## config.mk

```make
export PLATFORM = ihp-sg13g2
export DESIGN_NAME = multicycle_control_unit
export DESIGN_NICKNAME = d
export VERILOG_FILES = /design/src/rtl/multicycle_control_unit.sv
export SDC_FILE = /design/constraint.sdc
export NUM_CORES = 1
export LEC_CHECK = 0
export ABC_AREA = 1
export BUFFER_PORTS_ARGS = -buffer_cell sg13g2_buf_2
export CAP_MARGIN = 30
export CELL_PAD_IN_SITES_DETAIL_PLACEMENT = 2
export CELL_PAD_IN_SITES_GLOBAL_PLACEMENT = 2
export CORE_ASPECT_RATIO = 0.9
export CORE_MARGIN = 24
export CORE_UTILIZATION = 24
export DETAILED_ROUTE_END_ITERATION = 10
export PLACE_DENSITY_LB_ADDON = 0.1
export SYNTH_ARGS = -nofsm -noshare
export SYNTH_HDL_FRONTEND = slang
export SYNTH_SLANG_ARGS = --single-unit
export TNS_END_PERCENT = 10
```

## constraint.sdc

```tcl
create_clock -name clk -period 0.96 [get_ports clk]
set_clock_uncertainty 0.05 [all_clocks]
set_input_delay 0.144 -clock clk [delete_from_list [all_inputs] [get_ports clk]]
set_output_delay 0.144 -clock clk [all_outputs]
set_load 0.01 [all_outputs]
```

## src/rtl/multicycle_control_unit.sv

```systemverilog
`default_nettype none
// ============================================================================
// Module   : multicycle_control_unit
// Brief    : Opcode-driven FSM that sequences the multi-cycle RV32I datapath.
//            Optional performance counters are enabled by PERF_CNT_EN.
// Revision : 1.0 - initial release
// ============================================================================
module multicycle_control_unit #(
    parameter int MEM_WAIT_MAX = 0,
    parameter int STATE_W      = 4
) (
    input  logic               clk,
    input  logic               reset_n,
    input  logic [6:0]         opcode,
    input  logic               bcond,
    input  logic               mem_ready,
    input  logic               halt_req,
    output logic               pc_write,
    output logic               i_or_d,
    output logic               mem_read,
    output logic               mem_write,
    output logic               ir_write,
    output logic               mdr_write,
    output logic               alu_out_write,
    output logic               reg_write,
    output logic [1:0]         wb_sel,
    output logic               alu_src_a,
    output logic [1:0]         alu_src_b,
    output logic               alu_ctrl_sel,
    output logic               pc_source,
    output logic               is_ecall,
    output logic               is_halted,
    output logic               mem_err,
`ifdef PERF_CNT_EN
    output logic [31:0]        cycle_count,
    output logic [31:0]        retired_count,
`endif
    output logic [STATE_W-1:0] state
);

    localparam logic [6:0] c_OP_R      = 7'b0110011;
    localparam logic [6:0] c_OP_I      = 7'b0010011;
    localparam logic [6:0] c_OP_LOAD   = 7'b0000011;
    localparam logic [6:0] c_OP_STORE  = 7'b0100011;
    localparam logic [6:0] c_OP_BRANCH = 7'b1100011;
    localparam logic [6:0] c_OP_JAL    = 7'b1101111;
    localparam logic [6:0] c_OP_JALR   = 7'b1100111;
    localparam logic [6:0] c_OP_ECALL  = 7'b1110011;

    typedef enum logic [STATE_W-1:0] {
        S_IF      = STATE_W'(0),
        S_ID      = STATE_W'(1),
        S_EX_ALU  = STATE_W'(2),
        S_EX_ADDR = STATE_W'(3),
        S_MEM_RD  = STATE_W'(4),
        S_WB_MEM  = STATE_W'(5),
        S_MEM_WR  = STATE_W'(6),
        S_EX_BR   = STATE_W'(7),
        S_EX_JAL  = STATE_W'(8),
        S_EX_JALR = STATE_W'(9),
        S_JALR_WB = STATE_W'(10),
        S_WB_ALU  = STATE_W'(11),
        S_PC_INC  = STATE_W'(12),
        S_ECALL   = STATE_W'(13),
        S_HALT    = STATE_W'(14)
    } state_t;

    state_t     r_state;
    state_t     w_state_next;
    logic       r_mem_err;
    logic       w_timeout;

    logic       w_pc_write;
    logic       w_i_or_d;
    logic       w_mem_read;
    logic       w_mem_write;
    logic       w_ir_write;
    logic       w_mdr_write;
    logic       w_alu_out_write;
    logic       w_reg_write;
    logic [1:0] w_wb_sel;
    logic       w_alu_src_a;
    logic [1:0] w_alu_src_b;
    logic       w_alu_ctrl_sel;
    logic       w_pc_source;
    logic       w_is_ecall;
    logic       w_is_halted;

    always_ff @(posedge clk or negedge reset_n) begin
        if (!reset_n) begin
            r_state   <= S_IF;
            r_mem_err <= 1'b0;
        end else begin
            r_state <= w_state_next;
            if (w_timeout) begin
                r_mem_err <= 1'b1;
            end
        end
    end

    always_comb begin
        w_state_next    = r_state;
        w_pc_write      = 1'b0;
        w_i_or_d        = 1'b0;
        w_mem_read      = 1'b0;
        w_mem_write     = 1'b0;
        w_ir_write      = 1'b0;
        w_mdr_write     = 1'b0;
        w_alu_out_write = 1'b0;
        w_reg_write     = 1'b0;
        w_wb_sel        = 2'b00;
        w_alu_src_a     = 1'b0;
        w_alu_src_b     = 2'b00;
        w_alu_ctrl_sel  = 1'b0;
        w_pc_source     = 1'b0;
        w_is_ecall      = 1'b0;
        w_is_halted     = 1'b0;

        case (r_state)
            S_IF: begin
                w_mem_read = 1'b1;
                w_ir_write = mem_ready;
                if (mem_ready)      w_state_next = S_ID;
                else if (w_timeout) w_state_next = S_HALT;
            end
            S_ID: begin
                // Branch/JAL target PC+imm is parked in ALUOut here
                w_alu_src_b     = 2'b10;
                w_alu_out_write = 1'b1;
                case (opcode)
                    c_OP_R, c_OP_I:          w_state_next = S_EX_ALU;
                    c_OP_LOAD, c_OP_STORE:   w_state_next = S_EX_ADDR;
                    c_OP_BRANCH:             w_state_next = S_EX_BR;
                    c_OP_JAL:                w_state_next = S_EX_JAL;
                    c_OP_JALR:               w_state_next = S_EX_JALR;
                    c_OP_ECALL:              w_state_next = S_ECALL;
                    default:                 w_state_next = S_PC_INC;
                endcase
            end
            S_EX_ALU: begin
                w_alu_src_a     = 1'b1;
                w_alu_src_b     = (opcode == c_OP_R) ? 2'b00 : 2'b10;
                w_alu_ctrl_sel  = 1'b1;
                w_alu_out_write = 1'b1;
                w_state_next    = S_WB_ALU;
            end
            S_WB_ALU: begin
                w_reg_write  = 1'b1;
                w_alu_src_b  = 2'b01;
                w_pc_write   = 1'b1;
                w_state_next = S_IF;
            end
            S_EX_ADDR: begin
                w_alu_src_a     = 1'b1;
                w_alu_src_b     = 2'b10;
                w_alu_out_write = 1'b1;
                w_state_next    = (opcode == c_OP_STORE) ? S_MEM_WR : S_MEM_RD;
            end
            S_MEM_RD: begin
                w_i_or_d    = 1'b1;
                w_mem_read  = 1'b1;
                w_mdr_write = mem_ready;
                if (mem_ready)      w_state_next = S_WB_MEM;
                else if (w_timeout) w_state_next = S_HALT;
            end
            S_WB_MEM: begin
                w_reg_write  = 1'b1;
                w_wb_sel     = 2'b01;
                w_alu_src_b  = 2'b01;
                w_pc_write   = 1'b1;
                w_state_next = S_IF;
            end
            S_MEM_WR: begin
                w_i_or_d    = 1'b1;
                w_mem_write = 1'b1;
                if (mem_ready)      w_state_next = S_PC_INC;
                else if (w_timeout) w_state_next = S_HALT;
            end
            S_EX_BR: begin
                w_alu_src_a    = 1'b1;
                w_alu_ctrl_sel = 1'b1;
                if (bcond) begin
                    w_pc_write   = 1'b1;
                    w_pc_source  = 1'b1;
                    w_state_next = S_IF;
                end else begin
                    w_state_next = S_PC_INC;
                end
            end
            S_EX_JAL, S_JALR_WB: begin
                // Link value PC+4 comes live off the ALU; target sits in ALUOut
                w_alu_src_b  = 2'b01;
                w_reg_write  = 1'b1;
                w_wb_sel     = 2'b10;
                w_pc_write   = 1'b1;
                w_pc_source  = 1'b1;
                w_state_next = S_IF;
            end
            S_EX_JALR: begin
                w_alu_src_a     = 1'b1;
                w_alu_src_b     = 2'b10;
                w_alu_out_write = 1'b1;
                w_state_next    = S_JALR_WB;
            end
            S_PC_INC: begin
                w_alu_src_b  = 2'b01;
                w_pc_write   = 1'b1;
                w_state_next = S_IF;
            end
            S_ECALL: begin
                w_is_ecall   = 1'b1;
                w_state_next = halt_req ? S_HALT : S_PC_INC;
            end
            S_HALT: begin
                w_is_halted = 1'b1;
            end
            default: begin
                w_state_next = S_IF;
            end
        endcase
    end

    generate
        if (MEM_WAIT_MAX > 0) begin : g_timeout
            localparam int c_CNT_W = (MEM_WAIT_MAX > 2) ? $clog2(MEM_WAIT_MAX) : 1;
            localparam logic [c_CNT_W-1:0] c_LIMIT = c_CNT_W'(MEM_WAIT_MAX - 1);

            logic [c_CNT_W-1:0] r_wait_cnt;
            logic               w_mem_state;

            assign w_mem_state = (r_state == S_IF) || (r_state == S_MEM_RD) ||
                                 (r_state == S_MEM_WR);

            // Counts cycles already spent in the current memory state
            always_ff @(posedge clk or negedge reset_n) begin
                if (!reset_n) begin
                    r_wait_cnt <= '0;
                end else if ((w_state_next != r_state) || !w_mem_state) begin
                    r_wait_cnt <= '0;
                end else if (r_wait_cnt != c_LIMIT) begin
                    r_wait_cnt <= r_wait_cnt + c_CNT_W'(1);
                end
            end

            assign w_timeout = w_mem_state && !mem_ready && (r_wait_cnt == c_LIMIT);
        end else begin : g_no_timeout
            assign w_timeout = 1'b0;
        end
    endgenerate

`ifdef PERF_CNT_EN
    logic [31:0] r_cycle_count;
    logic [31:0] r_retired_count;

    always_ff @(posedge clk or negedge reset_n) begin
        if (!reset_n) begin
            r_cycle_count   <= '0;
            r_retired_count <= '0;
        end else begin
            if (r_state != S_HALT) begin
                r_cycle_count <= r_cycle_count + 32'd1;
            end
            if (w_pc_write || ((r_state == S_ECALL) && (w_state_next == S_HALT))) begin
                r_retired_count <= r_retired_count + 32'd1;
            end
        end
    end

    assign cycle_count   = r_cycle_count;
    assign retired_count = r_retired_count;
`endif

    // Every control strobe is held low while reset is asserted
    assign pc_write      = w_pc_write      & reset_n;
    assign i_or_d        = w_i_or_d        & reset_n;
    assign mem_read      = w_mem_read      & reset_n;
    assign mem_write     = w_mem_write     & reset_n;
    assign ir_write      = w_ir_write      & reset_n;
    assign mdr_write     = w_mdr_write     & reset_n;
    assign alu_out_write = w_alu_out_write & reset_n;
    assign reg_write     = w_reg_write     & reset_n;
    assign wb_sel        = w_wb_sel        & {2{reset_n}};
    assign alu_src_a     = w_alu_src_a     & reset_n;
    assign alu_src_b     = w_alu_src_b     & {2{reset_n}};
    assign alu_ctrl_sel  = w_alu_ctrl_sel  & reset_n;
    assign pc_source     = w_pc_source     & reset_n;
    assign is_ecall      = w_is_ecall      & reset_n;
    assign is_halted     = w_is_halted     & reset_n;
    assign mem_err       = r_mem_err       & reset_n;
    assign state         = r_state;

endmodule
`default_nettype wire

```

## ihp-sg13g2_excerpts/config.mk

```make
# Some lines of ihp-sg13g2/config.mk
# A value set with ?= is a default, which the design's own settings replace.
export DONT_USE_CELLS += \
sg13g2_lgcp_1 \
sg13g2_sighold \
sg13g2_slgcp_1 \
sg13g2_dfrbp_2
export IO_PLACER_V ?= Metal2
export IO_PLACER_H ?= Metal3
export CORE_MARGIN ?= 17.5
export PLACE_DENSITY ?= 0.65
export MIN_ROUTING_LAYER    ?= Metal2
export MAX_ROUTING_LAYER    ?= Metal5
```

## ihp-sg13g2_excerpts/tech.lef

```lef
# Some lines of ihp-sg13g2/lef/sg13g2_tech.lef
LAYER Metal1
  TYPE ROUTING ;
  DIRECTION HORIZONTAL ;
  PITCH 0.42 ;
  WIDTH 0.16 ;
END Metal1
LAYER Metal2
  TYPE ROUTING ;
  DIRECTION VERTICAL ;
  PITCH 0.48 ;
  WIDTH 0.20 ;
END Metal2
LAYER Metal3
  TYPE ROUTING ;
  DIRECTION HORIZONTAL ;
  PITCH 0.42 ;
  WIDTH 0.20 ;
END Metal3
LAYER Metal4
  TYPE ROUTING ;
  DIRECTION VERTICAL ;
  PITCH 0.48 ;
  WIDTH 0.20 ;
END Metal4
LAYER Metal5
  TYPE ROUTING ;
  DIRECTION HORIZONTAL ;
  PITCH 0.42 ;
  WIDTH 0.20 ;
END Metal5
# Some lines of ihp-sg13g2/lef/sg13g2_stdcell.lef
SITE CoreSite
  CLASS CORE ;
  SIZE 0.48 BY 3.78 ;
END CoreSite
```

## ihp-sg13g2_excerpts/setRC.tcl

```tcl
# Some lines of ihp-sg13g2/setRC.tcl
# Resistance in kohm and capacitance in pF, per um of wire. Final timing uses extracted values instead.
set_layer_rc -layer Metal2 -resistance 2.53519E-03 -capacitance 1.69121E-04
set_layer_rc -layer Metal3 -resistance 1.54329E-03 -capacitance 1.82832E-04
set_layer_rc -layer Metal4 -resistance 6.31424E-04 -capacitance 1.66454E-04
set_layer_rc -layer Metal5 -resistance 6.84051E-04 -capacitance 8.57431E-05
set_wire_rc -signal -resistance 2.07259E-03 -capacitance 1.73072E-04
set_wire_rc -clock -resistance 2.48603E-03 -capacitance 1.44812E-04
```

## ihp-sg13g2_excerpts/cells.lib

```liberty
/* Parts of the Liberty data used for synthesis and timing (excerpt, values as in the source). It
   holds, for a selection of cell families, the type with the most instances after synthesis (run
   1). Some cells of the worst setup path after synthesis (run 1) are included. Some of that path's
   arcs have their delay table, with only the index points near the path's slews and loads. Where
   several tables fit an arc's edges, the slowest sets its delay; tables that set no delay on this
   path are left out. Everything else is left out. */
/* ihp-sg13g2/lib/sg13g2_stdcell_typ_1p20V_25C.lib */
library (sg13g2_stdcell_typ_1p20V_25C) {
  delay_model : table_lookup;
  capacitive_load_unit (1,pf);
  leakage_power_unit : "1pW";
  time_unit : "1ns";
  voltage_unit : "1V";
  nom_temperature : 25;
  nom_voltage : 1.2;
  operating_conditions (sg13g2_stdcell_typ_1p20V_25C) {
    process : 1;
    temperature : 25;
    voltage : 1.2;
  }
  lu_table_template (TIMING_DELAY_7x7ds1) {
    variable_1 : input_net_transition;
    variable_2 : total_output_net_capacitance;
  }
  cell (sg13g2_dfrbpq_1) {
    area : 48.9888;
    pin (Q) {
      direction : "output";
      function : "IQ";
      timing () {
        related_pin : "CLK";
        timing_sense : non_unate;
        timing_type : rising_edge;
        cell_rise (TIMING_DELAY_7x7ds1) {
          index_1 ("0.0186, 0.0966, 0.174");
          index_2 ("0.039, 0.0648, 0.108");
          values ( \
            "0.264872, 0.336742, 0.456284", \
            "0.303134, 0.374646, 0.494267", \
            "0.328671, 0.400172, 0.519756" \
          );
        }
      }
    }
    pin (CLK) {
      direction : "input";
      capacitance : 0.00276968;
    }
    pin (D) {
      direction : "input";
      capacitance : 0.00141962;
    }
    pin (RESET_B) {
      direction : "input";
      capacitance : 0.00508666;
    }
    ff (IQ,IQN) {
      clear : "RESET_B'";
      clocked_on : "CLK";
      next_state : "D";
    }
  }
  cell (sg13g2_inv_1) {
    area : 5.4432;
    cell_leakage_power : 63.0032;
    pin (Y) {
      direction : "output";
      function : "!(A)";
      timing () {
        related_pin : "A";
        timing_sense : negative_unate;
        timing_type : combinational;
        cell_fall (TIMING_DELAY_7x7ds1) {
          index_1 ("0.0186, 0.0966, 0.174, 0.3294");
          index_2 ("0.001, 0.0234, 0.039");
          values ( \
            "0.0198838, 0.0721482, 0.106608", \
            "0.0396842, 0.11785, 0.155482", \
            "0.0504068, 0.151895, 0.196172", \
            "0.0639681, 0.20284, 0.259958" \
          );
        }
      }
    }
    pin (A) {
      direction : "input";
      capacitance : 0.00286745;
    }
  }
  cell (sg13g2_nand2_1) {
    area : 7.2576;
    cell_leakage_power : 81.2456;
    pin (Y) {
      direction : "output";
      function : "!(A*B)";
    }
    pin (A) {
      direction : "input";
      capacitance : 0.00288593;
    }
    pin (B) {
      direction : "input";
      capacitance : 0.00297812;
    }
  }
  cell (sg13g2_nand2_2) {
    area : 10.8864;
    pin (Y) {
      direction : "output";
      function : "!(A*B)";
      timing () {
        related_pin : "B";
        timing_sense : negative_unate;
        timing_type : combinational;
        cell_fall (TIMING_DELAY_7x7ds1) {
          index_1 ("0.0966, 0.174");
          index_2 ("0.001, 0.0468");
          values ( \
            "0.0573555, 0.170153", \
            "0.0707263, 0.201703" \
          );
        }
      }
    }
    pin (A) {
      direction : "input";
      capacitance : 0.00559162;
    }
    pin (B) {
      direction : "input";
      capacitance : 0.00571313;
    }
  }
  cell (sg13g2_nor2_1) {
    area : 7.2576;
    cell_leakage_power : 82.9235;
    pin (Y) {
      direction : "output";
      function : "!(A+B)";
      timing () {
        related_pin : "B";
        timing_sense : negative_unate;
        timing_type : combinational;
        cell_rise (TIMING_DELAY_7x7ds1) {
          index_1 ("0.0186, 0.0966");
          index_2 ("0.001, 0.0234");
          values ( \
            "0.0354437, 0.167884", \
            "0.0583183, 0.203188" \
          );
        }
      }
    }
    pin (A) {
      direction : "input";
      capacitance : 0.00304068;
    }
    pin (B) {
      direction : "input";
      capacitance : 0.00291906;
    }
  }
  cell (sg13g2_o21ai_1) {
    area : 9.072;
    pin (Y) {
      direction : "output";
      function : "!((A1+A2)*B1)";
      timing () {
        related_pin : "B1";
        timing_sense : negative_unate;
        timing_type : combinational;
        when : "(!A1 * A2)";
        cell_rise (TIMING_DELAY_7x7ds1) {
          index_1 ("0.0186, 0.0966, 0.174");
          index_2 ("0.001, 0.0234");
          values ( \
            "0.0262113, 0.103863", \
            "0.049992, 0.147256", \
            "0.0625123, 0.18345" \
          );
        }
      }
    }
    pin (A1) {
      direction : "input";
      capacitance : 0.00337155;
    }
    pin (A2) {
      direction : "input";
      capacitance : 0.0033406;
    }
    pin (B1) {
      direction : "input";
      capacitance : 0.00320963;
    }
  }
}
```

Word-level counts from Yosys, hierarchy flattened
Index checks and enable logic that the tools add are counted.

Register bits after elaboration: 4. Output and inout port bits: 22. Word-level logic and storage cells: 80.

Equality and inequality tests: 25. Muxes and demuxes: 25. Bitwise operators: 16. Reduce and logical (&&, ||, !) cells: 13.

Operators with widths (number): case mux 4 bit (10 select lines) (1); == test 4 bit, second input constant (7); == test 7 bit, second input constant (4); case mux 4 bit (6 select lines) (1); == test 4 x 3 -> 1 bit, second input constant (4); 2-to-1 mux 4 bit (4); == test 7 x 6 -> 1 bit, second input constant (2); AND 1 bit (13); 2-to-1 mux 1 bit (12); OR reduction 2 bit (6); OR reduction 4 bit (3); == test 4 x 2 -> 1 bit, second input constant (2); == test 7 x 2 -> 1 bit, second input constant (1); == test 7 x 5 -> 1 bit, second input constant (1); 2-to-1 mux 2 bit (3); inequality test 2 bit, second input constant (3); case mux 2 bit (3 select lines) (1); OR reduction 5 bit (1); AND 2 bit (2); == test 4 x 1 -> 1 bit, second input constant (1); zero test 4 bit (1); case mux 1 bit (2 select lines) (2); case mux 2 bit (2 select lines) (1); AND reduction 4 bit (1); 2 further kinds (2).

Longest topological paths before layout
Gate-level depths: netlist (run 1).

Depth in word-level cells: 4. Mapped depth: 9. Depth with buffers taken out: 9.

Worst setup path before layout (run 1)
OpenSTA, ideal clock, no wires.

Path kind: register to output. Start point: register r_state[2] (netlist: state[2]). End point: output port reg_write. Data arrival time: 0.716 ns. Data required time: 0.766 ns. Slack: 0.050 ns. Stages on the path, launching flop included: 7. Path buffers: 0. Cells stage by stage: dfrbpq_1 nand2_2 nor2_1 inv_1 nor2_1 inv_1 o21ai_1.

Cells in the longest elaborated chain, start to end: 4. Elaborated cells on any way between the ends: 7.

Ends and longest elaborated chain: start, declared (RTL line 68) `state_t r_state;`; start signal, assigned (RTL line 94) `r_state <= w_state_next;`; == test 4 bit / == test 4 x 3 -> 1 bit (equally long branches) (RTL line 119) `case (r_state)`; OR reduction 4 bit (no source line) *; 2-to-1 mux 1 bit * (RTL line 119); AND 1 bit * (RTL line 281) `assign reg_write = w_reg_write & reset_n;`; end, declared (RTL line 25) `output logic reg_write,`.

Mark *: on every way between the ends. The rest lies on a longest branch, timed or not.

Final worst setup path (run 1)
Start point: register r_state[2] (netlist: state[2]). End point: output port alu_src_a.

Cells in the longest elaborated chain, start to end: 4. Elaborated cells on any way between the ends: 7.

Ends and longest elaborated chain: == test 4 x 3 -> 1 bit, or another cell as far along (RTL line 119); OR reduction 4 bit (no source line) *; 2-to-1 mux 1 bit * (RTL line 119); AND 1 bit * (RTL line 283) `assign alu_src_a = w_alu_src_a & reset_n;`; end, declared (RTL line 27) `output logic alu_src_a,`.

Marked as above.

Use of the excerpt's cells after synthesis (run 1)
Cells by type: nand2_1 (number 23, total area 166.9 µm²); nor2_1 (number 23, total area 166.9 µm²); inv_1 (number 10, total area 54.4 µm²); o21ai_1 (number 7, total area 63.5 µm²); dfrbpq_1 (number 4, total area 196.0 µm²); nand2_2 (number 4, total area 43.5 µm²); other types (14) (number 41, total area 393.7 µm²); total (number 112, total area 1085.0 µm²).

Cell delays on the worst setup path before layout (run 1)
OpenSTA, ideal clock, no wires.

Path kind: register to output. Launch clock arrival: 0.0000 ns.

Arcs: dfrbpq_1 (timing arc CLK->Q, edge in and out rise->rise, input slew 0.0000 ns, output load 0.0400 pF, cell delay 0.2584 ns); nand2_2 (timing arc B->Y, edge in and out rise->fall, input slew 0.1695 ns, output load 0.0113 pF, cell delay 0.0992 ns); nor2_1 (timing arc B->Y, edge in and out fall->rise, input slew 0.0620 ns, output load 0.0029 pF, cell delay 0.0601 ns); inv_1 (timing arc A->Y, edge in and out rise->fall, input slew 0.0514 ns, output load 0.0057 pF, cell delay 0.0414 ns); nor2_1 (timing arc B->Y, edge in and out fall->rise, input slew 0.0300 ns, output load 0.0129 pF, cell delay 0.1102 ns); inv_1 (timing arc A->Y, edge in and out rise->fall, input slew 0.1273 ns, output load 0.0089 pF, cell delay 0.0747 ns); o21ai_1 (timing arc B1->Y, edge in and out fall->rise, input slew 0.0531 ns, output load 0.0100 pF, cell delay 0.0714 ns).

Data arrival time: 0.7156 ns. Data required time: 0.7660 ns. Slack: 0.0504 ns.

==> impl_metrics.toml, run 1 <==
[worst_setup_path]
reg2reg_depth = 9
worst_setup_path_end_kind = "output port"
reg2reg_to = "state[3]$_DFFE_PN0P_"
crit_arrival_ps = 920
r2r-start = "state[2]$_DFFE_PN0P_"
critical_path.max_stage_delay_ps = 220
crit_fanout = 6
critPathLaunch = "state[2]$_DFFE_PN0P_"
worstSetupPathType = "register to output port"
worstSetupStartpointType = "register"
crit_end = "alu_src_a"
cp_cell_sequence = "nor2_2 -> buf_2 -> buf_1 -> a21oi_2 -> a21oi_1 -> buf_2"
r2r_setup_slack_ps = -80
critPathRequiredTime_ps = 770
crit_top_cell = "buf_2"
cpMaxStageDelayCell = "dfrbpq_2"

[sta]
period_needed_ps = 1110
layout_setup_ws_ps = -151
tightestPinTransition_ps = 131
rsz0062_at_grt = "true"
fmax_ghz = 0.900
hold_viol = 0
slew_violations = 0
setup_viol = 21
slew-limit-headroom_pct = 94.8
fin_crit_sh_pct = 116
drv_fanout = 0
holdWs_ps = 161

[layout]
fillers = 349
final_nets = 194
fin_area_mm2 = 0.00179
diodes = 0
final_layout_size_suffix_gt1_share_pct = 51.7
synthToLayoutAreaGrowth_pct = 65.4
largest_reg_flops = 4
mostFrequentLayoutCells = "buf_2 (41), buf_1 (26), nor2_2 (19)"
utilization_pct = 42.0
mostFrequentLayoutCell = "buf_2"

[outcome]
violations = "setup timing"
status = "finished with violations"

[logic_synthesis]
ys_seq_elements = 4
synthCells = 112
synth_cell_types = 20
yosysSeqAreaShare_pct = 18.1
syn_nets = 124
avgSynthCellArea_um2 = 9.69
yosysWarnings = 1
syn_area_mm2 = 0.00109

[placed_design]
numPortBuffers = 32
placed_area_mm2 = 0.00150
gp_congestion = 0.496
dp_hpwl_um = 3470

[drt]
antenna_left = 0
wl_um = 4450
viasPerCell = 5.15
first_iter_violations = 50
vias = 927
drc = 0
wl_per_cell_um = 24.7
dr.pass1.iters = 5

[cts]
clock_latency_ps = 150
clk_path_buf_depth = 2
ctsRootBufferMaster = "buf_4"
cts_made_buffers = 3
cts_tree = "done"
h-tree-depth = 1
cts_hold_buf = 0
path_clk_slew_ps = 30
clock_sinks = 4

[pwr]
power_density_mw_per_mm2 = 1020
combPwrFrac_pct = 67.9
p_clk_share_pct = 8.7
p_switching_mw = 0.834
vdd.ir_drop.worst_uv = 7400
totalPowerFinal_mw = 1.83
p_leak_nw = 156
p_sw_share_pct = 45.7
p_int_mw = 0.991
power_frac_seq_pct = 23.3

[floorplan]
rows = 16
die_h_um = 112
ios = 34
start_util_pct = 25.4
design.core.area_mm2 = 0.00427
die_area_mm2 = 0.0133
nWellTaps = 0
chipWidth_um = 119

[global_route]
grt_start_max_net_pins = 7
grt_overflow = 0
grt_antenna_before_repair = 0
grt_pass1_vias = 992
grt_pass1_wl_um = 6570
grtUsageTotal_pct = 4.51

[flow_run]
drv_cap = 0

[hold_path]
hold_path_class = "primary input to register"
## metrics by stage
step	instances	setup TNS, ps	setup slack [ps]
after floorplan	112	0	50.4
after global placement	161	0	3.74
after detailed placement	161	-242	-46.2
after CTS	177	-1440	-108
after global routing	180	-3620	-235
final	180	-2110	-151
## worst min path at each step
stage                     cells after the start  slack (ps)                    to            startpoint
after detailed placement                      2         320  state[1]$_DFFE_PN0P_  state[1]$_DFFE_PN0P_
after floorplan                               0         190  state[0]$_DFFE_PN0P_               reset_n
after CTS                                     3         170  state[3]$_DFFE_PN0P_             mem_ready
after global placement                        2         290  state[1]$_DFFE_PN0P_  state[1]$_DFFE_PN0P_
final                                         3         160  state[3]$_DFFE_PN0P_             mem_ready
after global routing                          3         170  state[3]$_DFFE_PN0P_             mem_ready
## worst max-delay path: cells and delay by family (launching register included)
family / cells / cell delay [ps]
compound gates: 2 / 150
flops: 1 / 220
simple gates: 1 / 100
buf+inv: 3 / 300
## kinds of logic after synthesis
logic type,Yosys count,share of synthesized area (%)
flops,4,18.1
compound gates,12,10.0
buf+inv,16,9.36
other cells,1,0.669
simple gates,79,61.9
## layer usage
metal	global-route usage (%)	vias up	part of all wire, %	routed length (µm)
Metal3	6.46	4	40	1790
Metal4	0	0	0.11	5
Metal1	-	489	-	-
Metal2	12.3	434	60	2650
Metal5	0	-	0	0
## cells in the mapped netlist
| cell type | instances | area share [%] |
|---|---|---|
| nand2_1 | 23 | 15 |
| o21ai_1 | 7 | 5.9 |
| nand2b_1 | 5 | 4.2 |
| inv_2 | 3 | 2.0 |
| a21oi_1 | 5 | 4.2 |
| tielo | 1 | 0.67 |
| dfrbpq_1 | 4 | 18 |
| nor2b_1 | 3 | 2.5 |
| nand2b_2 | 1 | 1.3 |
| nor2b_2 | 2 | 2.3 |
| nor3_1 | 3 | 2.5 |
| nor2_1 | 23 | 15 |
| buf_1 | 2 | 1.3 |
| inv_4 | 1 | 1.0 |
| nor4_1 | 2 | 2.0 |
| nor2_2 | 6 | 6.0 |
| inv_1 | 10 | 5.0 |
| nand2_2 | 4 | 4.0 |
| nand3b_1 | 1 | 1.2 |
| nand3_1 | 6 | 5.0 |
## area by class of cell
cell class                      instances  area (µm²)  area share [%]
Multi-Input combinational cell         91         884            49.2
Tie cell                                1        7.26           0.404
Clock buffer                            3        43.5            2.43
Timing Repair Buffer                   67         561            31.2
Sequential cell                         4         203            11.3
Inverter                               14        96.2            5.36
## power groups by stage
stage / logic (mW) / registers (mW) / clock network (mW)
6_report: 1.24 / 0.426 / 0.159
3_5_place_dp: 0.949 / 0.406 / 0
5_1_grt: 1.37 / 0.435 / 0.170
2_1_floorplan: 0.509 / 0.423 / 0
4_1_cts: 1.10 / 0.421 / 0.160
3_3_place_gp: 0.919 / 0.399 / 0
## repair_timing
action                                  CTS  global route
gates resized for setup                  22            18
setup buffers                            13             6
endpoints found under the setup margin   20            21
pin swaps                                 8            12
Note: power is estimated with default switching activity, not from simulation.
==> run 2, diff against run 1 <==
- BUFFER_PORTS_ARGS: -buffer_cell sg13g2_buf_2 -> not set
- CORE_AREA: not set -> 24 24 87 90
- CORE_ASPECT_RATIO: 0.9 -> not set
- CORE_MARGIN: 24 -> not set
- CORE_UTILIZATION: 24 -> not set
- DIE_AREA: not set -> 0 0 111 114
- DONT_BUFFER_PORTS: not set -> 1
- PLACE_DENSITY: not set -> 0.8
- PLACE_DENSITY_LB_ADDON: 0.1 -> not set
==> run 2 against run 1 <==
The flow still finishes with violations (setup timing); sequential share of layout area increased by 2.5 points; non-clock buffer count decreased by 31; via count decreased by 8.3%; sequential power decreased by 4%; fmax increased by 0.72%; utilization decreased by 3.5 points; cell area decreased by 18%; critical path type unchanged; critical endpoint is now alu_src_b[1].
==> impl_metrics.toml, run 2 (synthesized netlist as in run 1, its figures left out) <==
[outcome]
status = "finished with violations"
violations = "setup timing"

[layout]
mostFrequentLayoutCells = "buf_1 (25), nand2_1 (20), nor2_2 (15)"
regArea_um2 = 203
final_nets = 163
multiInputGateArea_um2 = 842
synthToLayoutAreaGrowth_pct = 35.1
final_layout_size_suffix_gt1_share_pct = 34.9
fillers = 300
mostFrequentLayoutCell = "buf_1"
largest_reg_flops = 4
diodes = 0

[cts]
cts_tree = "done"
clock_sinks = 4
cts_made_buffers = 3
h-tree-depth = 1
cts_hold_buf = 0
path_clk_slew_ps = 40
clock_latency_ps = 150
ctsRootBufferMaster = "buf_2"
clk_path_buf_depth = 2

[hold_path]
hold_path_class = "primary input to asynchronous set/reset pin"

[worst_setup_path]
worstSetupPathType = "register to output port"
reg2reg_depth = 9
crit_arrival_ps = 910
crit_fanout = 5
r2r_setup_slack_ps = -80
worstSetupStartpointType = "register"
r2r-start = "state[1]$_DFFE_PN0P_"
worst_setup_path_end_kind = "output port"
critPathRequiredTime_ps = 770
reg2reg_to = "state[2]$_DFFE_PN0P_"

[sta]
hold_viol = 0
fmax_ghz = 0.906
slew_violations = 0
tightestPinTransition_ps = 202
rsz0062_at_grt = "true"
layout_setup_ws_ps = -143
period_needed_ps = 1100
setup_viol = 20
fin_crit_sh_pct = 115
holdWs_ps = 39.2
drv_fanout = 0
slew-limit-headroom_pct = 91.9

[floorplan]
chipWidth_um = 111
rows = 16
die_area_mm2 = 0.0127
nWellTaps = 0
die_h_um = 114
start_util_pct = 28.5
design.core.area_mm2 = 0.00380
ios = 34

[global_route]
grt_pass1_wl_um = 6070
grt_pass1_vias = 908
grt_start_max_net_pins = 9
grt_antenna_before_repair = 0
grt_overflow = 0
grtUsageTotal_pct = 4.48

[pwr]
combPwrFrac_pct = 66.4
p_int_mw = 0.810
power_density_mw_per_mm2 = 1070
p_clk_share_pct = 7.4
p_leak_nw = 146
vdd.ir_drop.worst_uv = 7220
p_sw_share_pct = 48.2
p_switching_mw = 0.754
power_frac_seq_pct = 26.2

[placed_design]
dp_hpwl_um = 3190
preCtsSetupSlack_ps = -31.3
numPortBuffers = 0
gp_congestion = 0.569

[drt]
first_iter_violations = 41
viasPerCell = 5.70
dr.pass1.iters = 4
wl_um = 4160
antenna_left = 0
wl_per_cell_um = 27.9
drc = 0
vias = 850

[flow_run]
drv_cap = 0
[run 2: through the flow]
step                total power, mW  instance area [µm²]  TNS [ps]  utilization (%)  instances
finish                         1.56                 1470     -1420             38.5        149
global route                   1.71                 1470     -3090             38.5        149
CTS                            1.50                 1420     -1030             37.4        144
detailed placement             1.25                 1250      -137             32.9        132
global placement               1.19                 1250         0             32.9        132
floorplan                     0.932                 1090         0                -        112
[run 2: worst max path at each step]
stage	start	endpoint	depth (start not counted)
finish	state[1]$_DFFE_PN0P_	alu_src_b[1]	7
global route	state[1]$_DFFE_PN0P_	alu_src_b[1]	8
CTS	state[1]$_DFFE_PN0P_	alu_src_b[1]	7
detailed placement	state[3]$_DFFE_PN0P_	state[3]$_DFFE_PN0P_	9
global placement	state[3]$_DFFE_PN0P_	alu_src_b[1]	7
floorplan	state[2]$_DFFE_PN0P_	reg_write	6
[run 2: timing repair]
item | CTS | global route
endpoints found under the setup margin | 20 | 21
setup buffers | 9 | 5
pin swaps | 5 | 7
gates resized for setup | 26 | 3
[run 2: power groups by stage]
stage	Combinational (mW)	Sequential (mW)	Clock, mW
global route	1.16	0.417	0.127
floorplan	0.509	0.423	0
detailed placement	0.848	0.401	0
global placement	0.799	0.394	0
finish	1.04	0.410	0.116
CTS	0.977	0.410	0.111
[run 2: final cells by class]
cell class | count | share of cell area, %
clock buffers | 3 | 1.86
inverters | 14 | 6.19
multi-input cells | 91 | 57.4
flip-flops and latches | 4 | 13.9
tie cells | 1 | 0.495
repair buffers | 36 | 20.2
[run 2: critical path, cell delays in order (launching register included)]
cell      delay, ps
dfrbpq_2        200
inv_4            40
nand2_2         100
buf_2           110
nor2_2           70
nor3_2           50
o21ai_1         100
buf_2           100
[run 2: routing by layer]
| layer | wire (µm) | track usage (%) |
|---|---|---|
| Metal2 | 2200 | 11.3 |
| Metal3 | 1940 | 7.16 |
| Metal4 | 24 | 0 |
| Metal5 | 0 | 0 |
==> run 3, diff against run 2 <==
- GPL_TIMING_DRIVEN: not set -> 0
==> run 3 against run 2 <==
The flow still finishes with violations (setup timing); die area unchanged; global-route usage down 0.44 points; utilization down 3.6 points; fmax up 2.0%; register-to-register slack about the same; sequential share of layout area up 1.4 points; clock-buffer cell count unchanged; critical endpoint is now pc_source.
==> impl_metrics.toml, run 3 (synthesized netlist as in run 1, its figures left out) <==
[worst_setup_path]
crit_fanout = 8
crit_family = "simple AND/OR/NAND/NOR gates"
reg2reg_to = "state[3]$_DFFE_PN0P_"
worstSetupStartpointType = "register"
reg2reg_depth = 10
cp_cell_sequence = "inv_2 -> nand2_2 -> buf_1 -> nor2_2 -> nand3_1 -> nand2b_1"
crit_buf_inv = 2
critical_path.max_stage_delay_ps = 250
worst_setup_path_end_kind = "output port"
r2r-start = "state[3]$_DFFE_PN0P_"
critPathLaunch = "state[3]$_DFFE_PN0P_"
r2r_setup_slack_ps = -80
crit_arrival_ps = 890
critPathRequiredTime_ps = 770
cpMaxStageDelayCell = "dfrbpq_2"
worstSetupPathType = "register to output port"

[drt]
antenna_left = 0
highest_layer = "Metal3"
drt-metal2-wl_um = 1800
wl_per_cell_um = 28.2
vias = 726
drc = 0
wl_metal4_um = 0
routed-wl-metal3_um = 1810
viasPerCell = 5.67
dr.pass1.iters = 3
wl_um = 3610
first_iter_violations = 32

[sta]
layout_setup_ws_ps = -121
slew-limit-headroom_pct = 90.6
fmax_ghz = 0.925
slew_violations = 0
rsz0062_at_grt = "true"
fin_crit_sh_pct = 113
tightestPinTransition_ps = 235
setup_tns_ps = -1200
hold_viol = 0
drv_fanout = 0
setup_viol = 17
period_needed_ps = 1080
holdWs_ps = 53.2

[layout]
mostFrequentLayoutCells = "nand2_1 (21), nor2_2 (20), buf_1 (13)"
mostFrequentLayoutCell = "nand2_1"
instances_no_fill = 128
largest_reg_flops = 4
diodes = 0
fillers = 291
final_layout_size_suffix_gt1_share_pct = 39.8
regArea_um2 = 203
final_nets = 142
synthToLayoutAreaGrowth_pct = 22.4
multiInputGateArea_um2 = 885
fin_area_mm2 = 0.00133
utilization_pct = 34.9

[floorplan]
rows = 16
die_area_mm2 = 0.0127
ios = 34
chipWidth_um = 111
nWellTaps = 0
start_util_pct = 28.5
die_h_um = 114
design.core.area_mm2 = 0.00380

[global_route]
grt_start_max_net_pins = 9
grt_pass1_wl_um = 5570
grt_overflow = 0
grtUsageTotal_pct = 4.03
grt_antenna_before_repair = 0
grt_pass1_vias = 815

[cts]
cts_tree = "done"
h-tree-depth = 1
clk_path_buf_depth = 2
path_clk_slew_ps = 30
clock_sinks = 4
ctsRootBufferMaster = "buf_2"
cts_hold_buf = 0
cts_made_buffers = 3
clock_latency_ps = 140

[placed_design]
gp_congestion = 0.575
preCtsSetupSlack_ps = -162
dp_hpwl_um = 2880
numPortBuffers = 0
placed_area_mm2 = 0.00109
dp_cells = 113

[pwr]
totalPowerFinal_mw = 1.40
p_leak_nw = 155
vdd.ir_drop.worst_uv = 3710
power_density_mw_per_mm2 = 1050

[flow_run]
drv_cap = 0

[hold_path]
hold_path_class = "primary input to asynchronous set/reset pin"

[outcome]
status = "finished with violations"
violations = "setup timing"
==> run 3: worst max-delay path by stage <==
stage / endpoint / slack [ps] / depth (start not counted)
finish: pc_source / -120 / 6
global route: pc_source / -210 / 6
CTS: alu_src_b[1] / -130 / 5
detailed placement: alu_src_b[1] / -160 / 4
global placement: reg_write / -120 / 6
floorplan: reg_write / 50 / 6
==> run 3: where the power goes <==
part           switching, mW  internal, mW  total (mW)
registers              0.141         0.347       0.488
clock network         0.0410        0.0609       0.102
logic                  0.512         0.294       0.805
==> run 3: repair_timing <==
action	in CTS	in global routing
endpoints found under the setup margin	21	21
pin swaps	10	7
setup buffers	10	4
gates resized for setup	22	9
==> run 3: final cells by class <==
| type | instances | area share (%) |
|---|---|---|
| timing repair buffer | 13 | 7.38 |
| tie | 1 | 0.546 |
| buffer | 2 | 1.09 |
| inverter | 14 | 6.97 |
| clock buffer | 3 | 2.05 |
| multi-input combinational | 91 | 66.7 |
| sequential | 4 | 15.3 |
==> run 3: layer usage <==
metal,global-route usage (%),vias to the layer above
Metal2,9.68,345
Metal1,-,381
Metal3,6.82,0
Metal5,0,-
Metal4,0,0
